**src/rtl/enc_cmd_queue.sv**
```systemverilog
// enc_cmd_queue: Wishbone command front end for the LWE encrypt core.
//   The CPU writes instruction words to OPCODE_ADDR. Each word is decoded and queued
//   in a CMD_DEPTH-entry FIFO. Queued commands are issued to the core one at a time
//   over a valid/ready handshake. A status word is read, and the sticky error is
//   cleared, at STATUS_ADDR.
// Ports:
//   wb_clk_i, wb_rst_ni       clock, asynchronous active-low reset
//   wbs_*                     Wishbone slave (registered ack, read data zero unless acking)
//   cmd_valid_o/cmd_ready_i   command handshake towards the core
//   cmd_op_o/src_a/src_b/dst  fields of the command at the FIFO head (zero when not valid)
//   cmd_done_i                one-cycle completion pulse from the core
//   busy_o                    a command has been issued and its completion not yet seen
module enc_cmd_queue #(
  parameter int unsigned ADDR_WIDTH  = 10,
  parameter logic [31:0] OPCODE_ADDR = 32'h3000_0000,
  parameter logic [31:0] STATUS_ADDR = 32'h3000_0004,
  parameter int unsigned CMD_DEPTH   = 4
) (
  input  logic                  wb_clk_i,
  input  logic                  wb_rst_ni,
  input  logic                  wbs_stb_i,
  input  logic                  wbs_cyc_i,
  input  logic                  wbs_we_i,
  input  logic [3:0]            wbs_sel_i,
  input  logic [31:0]           wbs_adr_i,
  input  logic [31:0]           wbs_dat_i,
  output logic                  wbs_ack_o,
  output logic [31:0]           wbs_dat_o,
  output logic                  cmd_valid_o,
  input  logic                  cmd_ready_i,
  output logic [1:0]            cmd_op_o,
  output logic [ADDR_WIDTH-1:0] cmd_src_a_o,
  output logic [ADDR_WIDTH-1:0] cmd_src_b_o,
  output logic [ADDR_WIDTH-1:0] cmd_dst_o,
  input  logic                  cmd_done_i,
  output logic                  busy_o
);

  localparam int unsigned EW = 3 * ADDR_WIDTH + 2;
  localparam int unsigned PW = $clog2(CMD_DEPTH);
  localparam int unsigned CW = PW + 1;

  typedef enum logic [1:0] {S_IDLE, S_ISSUE, S_WAIT} state_t;

  state_t        state, state_nxt;
  logic [EW-1:0] mem [CMD_DEPTH];
  logic [EW-1:0] head;
  logic [PW-1:0] wr_ptr, rd_ptr;
  logic [CW-1:0] count;
  logic          fifo_empty, fifo_full;
  logic          acc_flag, err;
  logic          hit_opc, hit_stat, full_wr, accept, push, pop;
  logic [31:0]   status;

  assign fifo_empty = (count == '0);
  assign fifo_full  = (count == CW'(CMD_DEPTH));

  assign hit_opc  = wbs_stb_i && wbs_cyc_i && (wbs_adr_i == OPCODE_ADDR);
  assign hit_stat = wbs_stb_i && wbs_cyc_i && (wbs_adr_i == STATUS_ADDR);
  assign full_wr  = wbs_we_i && (wbs_sel_i == 4'b1111);

  // A full-word instruction write against a full FIFO is held off (no ack) until a pop
  // frees an entry, so a push can never collide with a full FIFO.
  assign accept = (hit_opc || hit_stat) && !acc_flag && !(hit_opc && full_wr && fifo_full);
  assign push   = accept && hit_opc && full_wr && (wbs_dat_i[1:0] != 2'b11);
  assign pop    = cmd_valid_o && cmd_ready_i;

  assign status = {20'b0, err, busy_o, fifo_full, fifo_empty, 8'(count)};

  // Wishbone response, accept flag and sticky error
  always_ff @(posedge wb_clk_i or negedge wb_rst_ni) begin
    if (!wb_rst_ni) begin
      wbs_ack_o <= 1'b0;
      wbs_dat_o <= '0;
      acc_flag  <= 1'b0;
      err       <= 1'b0;
    end else begin
      wbs_ack_o <= accept;
      wbs_dat_o <= (accept && hit_stat && !wbs_we_i) ? status : '0;
      if (accept)
        acc_flag <= 1'b1;
      else if (!wbs_stb_i)
        acc_flag <= 1'b0;
      if (accept && hit_opc && full_wr && (wbs_dat_i[1:0] == 2'b11))
        err <= 1'b1;
      else if (accept && hit_stat && full_wr && wbs_dat_i[11])
        err <= 1'b0;
    end
  end

  // FIFO pointers and occupancy
  always_ff @(posedge wb_clk_i or negedge wb_rst_ni) begin
    if (!wb_rst_ni) begin
      wr_ptr <= '0;
      rd_ptr <= '0;
      count  <= '0;
    end else begin
      if (push)
        wr_ptr <= wr_ptr + PW'(1);
      if (pop)
        rd_ptr <= rd_ptr + PW'(1);
      case ({push, pop})
        2'b10:   count <= count + CW'(1);
        2'b01:   count <= count - CW'(1);
        default: count <= count;
      endcase
    end
  end

  // Storage needs no reset: the pointers define which entries are live.
  always_ff @(posedge wb_clk_i) begin
    if (push)
      mem[wr_ptr] <= wbs_dat_i[EW-1:0];
  end

  assign head = mem[rd_ptr];

  // Issue FSM
  always_ff @(posedge wb_clk_i or negedge wb_rst_ni) begin
    if (!wb_rst_ni)
      state <= S_IDLE;
    else
      state <= state_nxt;
  end

  always_comb begin
    state_nxt   = state;
    cmd_valid_o = 1'b0;
    busy_o      = 1'b0;
    case (state)
      S_IDLE: begin
        if (!fifo_empty)
          state_nxt = S_ISSUE;
      end
      S_ISSUE: begin
        cmd_valid_o = 1'b1;
        if (cmd_ready_i)
          state_nxt = S_WAIT;
      end
      S_WAIT: begin
        busy_o = 1'b1;
        if (cmd_done_i)
          state_nxt = S_IDLE;
      end
      default: state_nxt = S_IDLE;
    endcase
  end

  // Head fields stay stable while presented: pushes never target the head slot.
  assign cmd_op_o    = cmd_valid_o ? head[1:0] : '0;
  assign cmd_src_a_o = cmd_valid_o ? head[ADDR_WIDTH+1:2] : '0;
  assign cmd_src_b_o = cmd_valid_o ? head[2*ADDR_WIDTH+1:ADDR_WIDTH+2] : '0;
  assign cmd_dst_o   = cmd_valid_o ? head[3*ADDR_WIDTH+1:2*ADDR_WIDTH+2] : '0;

endmodule

```
**config.mk**
```make
export PLATFORM = ihp-sg13g2
export DESIGN_NAME = enc_cmd_queue
export DESIGN_NICKNAME = d
export VERILOG_FILES = /design/src/rtl/enc_cmd_queue.sv
export SDC_FILE = /design/constraint.sdc
export NUM_CORES = 1
export LEC_CHECK = 0
export BUFFER_PORTS_ARGS = -buffer_cell sg13g2_buf_2
export CAP_MARGIN = 20
export CORE_MARGIN = 22
export CORE_UTILIZATION = 47
export CTS_CLUSTER_SIZE = 4
export DETAILED_ROUTE_END_ITERATION = 7
export PLACE_DENSITY = 0.71
export SLEW_MARGIN = 20
export SYNTH_ARGS = -nofsm -noshare
export SYNTH_HDL_FRONTEND = slang
export SYNTH_SLANG_ARGS = --single-unit
```
**constraint.sdc**
```tcl
create_clock -name wb_clk_i -period 3.7 [get_ports wb_clk_i]
set_clock_uncertainty 0.2 [all_clocks]
set_input_delay 0.37 -clock wb_clk_i [delete_from_list [all_inputs] [get_ports wb_clk_i]]
set_output_delay 0.37 -clock wb_clk_i [all_outputs]
set_load 0.02 [all_outputs]
```
# ---- Yosys cells after proc, flatten, opt, wreduce, memory -nomap -nowiden
# Memories as Yosys holds them, arrays and structs flattened.
# Index checks and enable logic that the tools add are counted.
# W data, S select, Z words.
dict set report totals {
  reg_bits 24
  latchBits 0
  mem_bits_rw 128
  mem_bits_ro 0
  inputBits 75
  output_inout_bits 67
  elab_cells 71
  memories 1
}
dict set report classes {
  addsub 4
  multipliers 0
  n_div 0
  magnitude_cmp 0
  n_eq_ne 14
  shifts 0
  muxes 18
  bitwise_logic 0
  reduce_logical 26
}
# memory depth word_bits read_ports rd_ports_with_merged_regs wr line
set mem_list {}
lappend mem_list {mem 4 32 1 0 1 46} ;# logic [EW-1:0] mem [CMD_DEPTH];
# op count
set op_table {}
lappend op_table {{$eq A32 B30 Y1 const B} 2}
lappend op_table {{$mux W10} 3}
lappend op_table {{$logic_and A1 B1 Y1} 17}
lappend op_table {{$mux W12} 1}
lappend op_table {{$mux W1} 8}
lappend op_table {{$mux W2} 4}
lappend op_table {{$ne A2 B2 Y1 const B} 4}
lappend op_table {{$eq A2 B2 Y1 const B} 3}
lappend op_table {{$pmux W2 S3} 1}
lappend op_table {{$pmux W3 S2} 1}
lappend op_table {{$add A2 B1 Y2 const B} 2}
lappend op_table {{$eq A2 B1 Y1 const B} 2}
lappend op_table {{$eq A4 B4 Y1 const B} 1}
lappend op_table {{$reduce_bool A2 Y1} 2}
lappend op_table {{$add A3 B1 Y3 const B} 1}
lappend op_table {{$eq A3 B3 Y1 const B} 1}
lappend op_table {{$logic_not A1 Y1} 3}
lappend op_table {{$logic_not A3 Y1} 1}
lappend op_table {{$reduce_and A3 Y1} 1}
lappend op_table {{$sub A3 B1 Y3 const B} 1}
lappend op_table {{$logic_not A2 Y1} 1}
lappend op_table {{$ne A2 B1 Y1 const B} 1}
lappend op_table {{$logic_or A1 B1 Y1} 1}

# ---- Depth between registers and ports, before layout
dict set report depth {
  ltp_word 11
  depth_mapped 8
  ltp_nobuf 6
}

# ---- Worst setup path before layout
# OpenSTA, ideal clock, no wires.
dict set report synth_timing {
  kind {in2reg}
  startpoint {in wbs_adr_i[0]}
  endpoint {mem mem[0][10] (netlist bit)}
  setup_time_ns 0.122
  arrival_time_ns 1.532
  t_required_ns 3.378
  path_slack_ns 1.846
  path_stages 8
  n_path_buf 2
  cell_sequence {or4_1 -> nor3_2 -> and4_1 -> nand4_1 -> buf_4 -> nor3_2 -> buf_8 -> mux2_1}
}
dict set report synth_via {
  elab_chain_len 11
  word_cells_on_any_way 15
  classes_between {eq/ne (2); mux (2); reduce/logical (11)}
}
# element line
set synth_lines {}
lappend synth_lines {{start: declaration} 25} ;# input logic [31:0] wbs_adr_i,
lappend synth_lines {{$eq A32 B30 Y1} 58} ;# assign hit_opc = wbs_stb_i && wbs_cyc_i && (wbs_adr_i == OPCODE_ADDR);
lappend synth_lines {{$logic_and A1 B1 Y1} 58}
lappend synth_lines {{$logic_and A1 B1 Y1 (2 in a row)} 64} ;# assign accept = (hit_opc || hit_stat) && !acc_flag && !(hit_opc && full_wr && fifo_full);
lappend synth_lines {{$logic_not A1 Y1} 64}
lappend synth_lines {{$logic_and A1 B1 Y1} 64}
lappend synth_lines {{$logic_and A1 B1 Y1 (*) (3 in a row)} 65} ;# assign push = accept && hit_opc && full_wr && (wbs_dat_i[1:0] != 2'b11);
lappend synth_lines {{$mux W1 (*)} 112} ;# if (push)
lappend synth_lines {{$mux W1 (not written as such) (*)} 113} ;# mem[wr_ptr] <= wbs_dat_i[EW-1:0];
lappend synth_lines {{end: declaration} 46}
# Mark *: on every way between the ends. The rest lies on a longest branch, timed or not.

# ---- Final worst setup path
dict set report layout_timing {
  startpoint {in wbs_stb_i}
  endpoint {mem mem[1][26] (netlist bit)}
}
dict set report layout_via {
  elab_chain_len 11
  word_cells_on_any_way 14
  classes_between {mux (2); reduce/logical (12)}
}
# element line
set layout_lines {}
lappend layout_lines {{start: declaration} 21} ;# input logic wbs_stb_i,
lappend layout_lines {{$logic_and A1 B1 Y1 (*)} {58, 59}}
lappend layout_lines {{$logic_and A1 B1 Y1} 58}
lappend layout_lines {{$logic_and A1 B1 Y1 (2 in a row)} 64}
lappend layout_lines {{$logic_not A1 Y1} 64}
lappend layout_lines {{$logic_and A1 B1 Y1} 64}
lappend layout_lines {{$logic_and A1 B1 Y1 (*) (3 in a row)} 65}
lappend layout_lines {{$mux W1 (*)} 112}
lappend layout_lines {{$mux W1 (not written as such) (*)} 113}
# Marks and branches as above.

==> metrics.md <==
| Metric | Value |
|---|---|
| Status | finished with violations |
| Failing checks | max-fanout violations |
| H-tree Lvls | 5 |
| Mapped Cells | between 400 and 500 |
| Post-route ant nets | 0 |
| CP startpoint kind | input pin |
| CP startpoint | wbs_stb_i |
| Sequential fraction of the synthesis area | 0.583 |
| Largest net degree at the start of global routing | 17 |
| Period minus WS final | about 2.5 ns |
| Layout cell share with drive strength beyond 1 | 0.218 |
| R2r endpoint | mem[1][26] |
| CP Max Fanout | 7 |
| Starting Density | 0.481 |
| Inst Count DP | around 720 |
| DIE HEIGHT | between 200 and 250 um |
| Total track usage | 0.0767 |
| Initial antenna violation count | 0 |
| Max-cap violations | 0 |
| Clk sink count | ~150 |
| RR Startpoint | acc_flag |
| Netlist cell types | 26 |
| Final hold violation count | 0 |
| HP Class | in -> reg |
| Leak | 729 nW |
| Final Power | 4.78 mW |
| Worst setup EP type | flip-flop |
| Root buffer cell | buf_8 |
| Die Wd | approximately 200 um |
| N_taps | 0 |
| Vias/cell | roughly 5.4 |
| Post-synthesis register bit count | ~150 |
| Global-route wire length before repair | between 30000 and 40000 um |
| Placed inst area | 0.0142 mm2 |
| Comb pwr share | 0.144 |
| Detailed Routing Iterations Pass 1 | 4 |
| Yosys top cell by area | dfrbpq_1 |
| Reg clk slew, reported paths | 0.03 ns |
| Synthesis warning total | 1 |
| Metal4 wire len | 401 um |
| Post-route DRC | 0 |
| Worst-margin pin slew | roughly 0.45 ns |
| Setup crit end | mem[1][26] |
| Port bufs | 116 |
| Routed WL | 24000 um |
| Grt ovf | 0 |
| Post-route cell area | ~0.016 mm2 |
| Ranking of synthesized cells by area | dfrbpq_1 58%, mux2_1 19%, mux4_1 9.9% |
| Sequential share of power | 0.470 |
| ANT cells | 0 |
| Internal power | 3.93 mW |
| Worst R2R Path Depth | 7 |
| Post-CTS setup buffers | 0 |
| Tcrit/Tclk final | 0.685 |
| Maximum VDD drop | about 5.5 mV |
| Number of buffers created by CTS | between 40 and 50 |
| Nets | 850 |
| Max clock buf depth | 3 |
| Clock Latency Late Sink | 0.37 ns |
| RSZ-0062 raised after global routing | false |
| DR WL Metal3 | roughly 11000 um |
| Switching pwr | 848 uW |
| Row Count | 42 |
| Synth cell count leaders | 147 x dfrbpq_1, 130 x mux2_1, 38 x and2_1, 37 x buf_1, 32 x mux4_1 |
| Routability Congestion | slightly below 0.7 |
| Post-placement setup slack | approximately 1.1 ns |
| 1st-iter DRT viols | around 180 |
| CTS tree | built |
| Max-fanout violation count | 1 |
| Drt wl/cell | around 30 um |
| Clock Power Share | 0.387 |
| Worst EP arrival | around 2.6 ns |
| Worst setup path class | in -> reg |
| Share of the synthesized area in the top cell type | 0.583 |
| Critical path required time | around 3.8 ns |
| PnR worst setup slack | between 1 and 1.5 ns |
| Net switching share of the total power | 0.177 |
| Vias in the first global route | between 4000 and 5000 |
| Final setup viols | 0 |
| P&R area growth vs syn | 28.7% |
| Synth Area per Inst | around 27 um2 |
| Metal2 WL | ~13000 um |
| Slew headroom | 0.821 |
| Flop2flop setup slack | approximately 1.5 ns |
| Fmax | between 300 and 400 MHz |
| Fin Setup TNS | 0 ns |
| PwrDens | 301 mW/mm2 |
| Most common cell in the netlist | dfrbpq_1 |
| DP Wirelength | between 15000 and 20000 um |
| Most used DFF post-synth | dfrbpq_1 |
| Count of final max-slew check failures | 0 |
| Synth Cell Area | 0.0123 mm2 |
| Vias after detailed routing | between 4000 and 5000 |
| Cell Count, Final, Fillers Out | 786 |
| DIE AREA | about 0.042 mm2 |
| CORE AREA | around 0.026 mm2 |
| # IOs | between 100 and 150 |
==> power by group through the flow <==
stage | sequential (mW) | clock [mW] | combinational [mW]
3_3_place_gp | 2.26 | 0 | 0.683
5_1_grt | 2.25 | 1.94 | 0.727
2_1_floorplan | 2.24 | 0 | 0.574
6_report | 2.25 | 1.85 | 0.686
4_1_cts | 2.25 | 1.87 | 0.688
3_5_place_dp | 2.26 | 0 | 0.685
==> kinds of logic after synthesis <==
group                  after synthesis  share of synthesized area
XOR/XNOR                             7                    0.00823
AO/OA/AOI/OAI                        6                    0.00455
AND/OR/NAND/NOR                     78                     0.0622
multiplexers                       162                      0.290
flip-flops                         147                      0.583
other                                2                    0.00118
buffers and inverters               61                     0.0507
==> through the flow <==
stage                     hold WS [ns]  utilization
final                           0.0202        0.619
after global routing          0.000528        0.619
after CTS                     0.000465        0.617
after detailed placement        0.0507        0.553
after global placement          0.0452        0.553
after floorplan                 0.0400            -
==> routing by layer <==
| layer | global-route usage | vias to the layer above | share of wire |
|---|---|---|---|
| Metal4 | 0.00335 | 0 | 0.017 |
| Metal1 | - | 2283 | - |
| Metal5 | 0 | - | 0 |
| Metal3 | 0.128 | 44 | 0.46 |
| Metal2 | 0.182 | 1889 | 0.52 |
==> registers in the layout, indices dropped and copies added, names as in the netlist <==
signal and count:
mem 128, wbs_dat_o 7, count 3, rd_ptr 2
state 2, wr_ptr 2, acc_flag 1, err 1
wbs_ack_o 1
==> how the worst min path moves through the flow <==
stage / start / slack, ns / to / depth (start not counted)
2_1_floorplan: state[1] / 0.04 / state[0] / 1
3_3_place_gp: state[1] / 0.05 / state[0] / 1
3_5_place_dp: state[1] / 0.05 / state[0] / 1
4_1_cts: wbs_dat_i[25] / 0.0005 / mem[2][25] / 2
5_1_grt: wbs_dat_i[23] / 0.0005 / mem[3][23] / 2
6_report: cmd_ready_i / 0.02 / rd_ptr[1] / 3
==> what timing repair did <==
action | CTS | global route
hold buffers | 5 | 2
hold endpoints to repair | 6 | 3
gates resized for setup | 0 | 0
==> critical path, cell delays in order <==
cell and delay (ns):
dlygate4sd3_1 0.34, buf_2 0.07, inv_1 0.04, nor4_1 0.16
and4_1 0.21, nand4_1 0.32, nor3_2 0.37, buf_1 0.29
buf_1 0.21, mux2_1 0.19
==> final cells by class <==
class,instances,area [um2]
Fill cell,1203,9790
Sequential cell,147,7200
Multi-Input combinational cell,253,4500
Clock buffer,49,1500
Timing Repair Buffer,160,1440
Tie cell,153,1110
Clock inverter,13,70.8
Inverter,11,59.9
==> cell usage in the layout (no fill, tap or decap) <==
master | Yosys | final
buf_8 | 12 | 33
mux2_1 | 130 | 130
xnor2_1 | 7 | 7
tiehi | 1 | 128
inv_1 | 11 | 24
nor2b_1 | 2 | 2
and2_1 | 38 | 38
nand3_1 | 5 | 5
a22oi_1 | 1 | 1
nor3_1 | 2 | 2
buf_2 | 0 | 117
nand2_1 | 5 | 5
or4_1 | 1 | 1
tielo | 1 | 25
mux4_1 | 32 | 32
buf_16 | 0 | 16
nand4_1 | 2 | 2
dfrbpq_1 | 147 | 147
nor3_2 | 5 | 5
o21ai_1 | 4 | 4
dlygate4sd3_1 | 0 | 7
or2_1 | 3 | 3
and4_1 | 3 | 3
nor2_1 | 3 | 3
a21oi_1 | 1 | 1
nor4_1 | 7 | 7
nand2b_1 | 2 | 2
buf_1 | 37 | 36
Note: power is estimated with default switching activity, not from simulation.
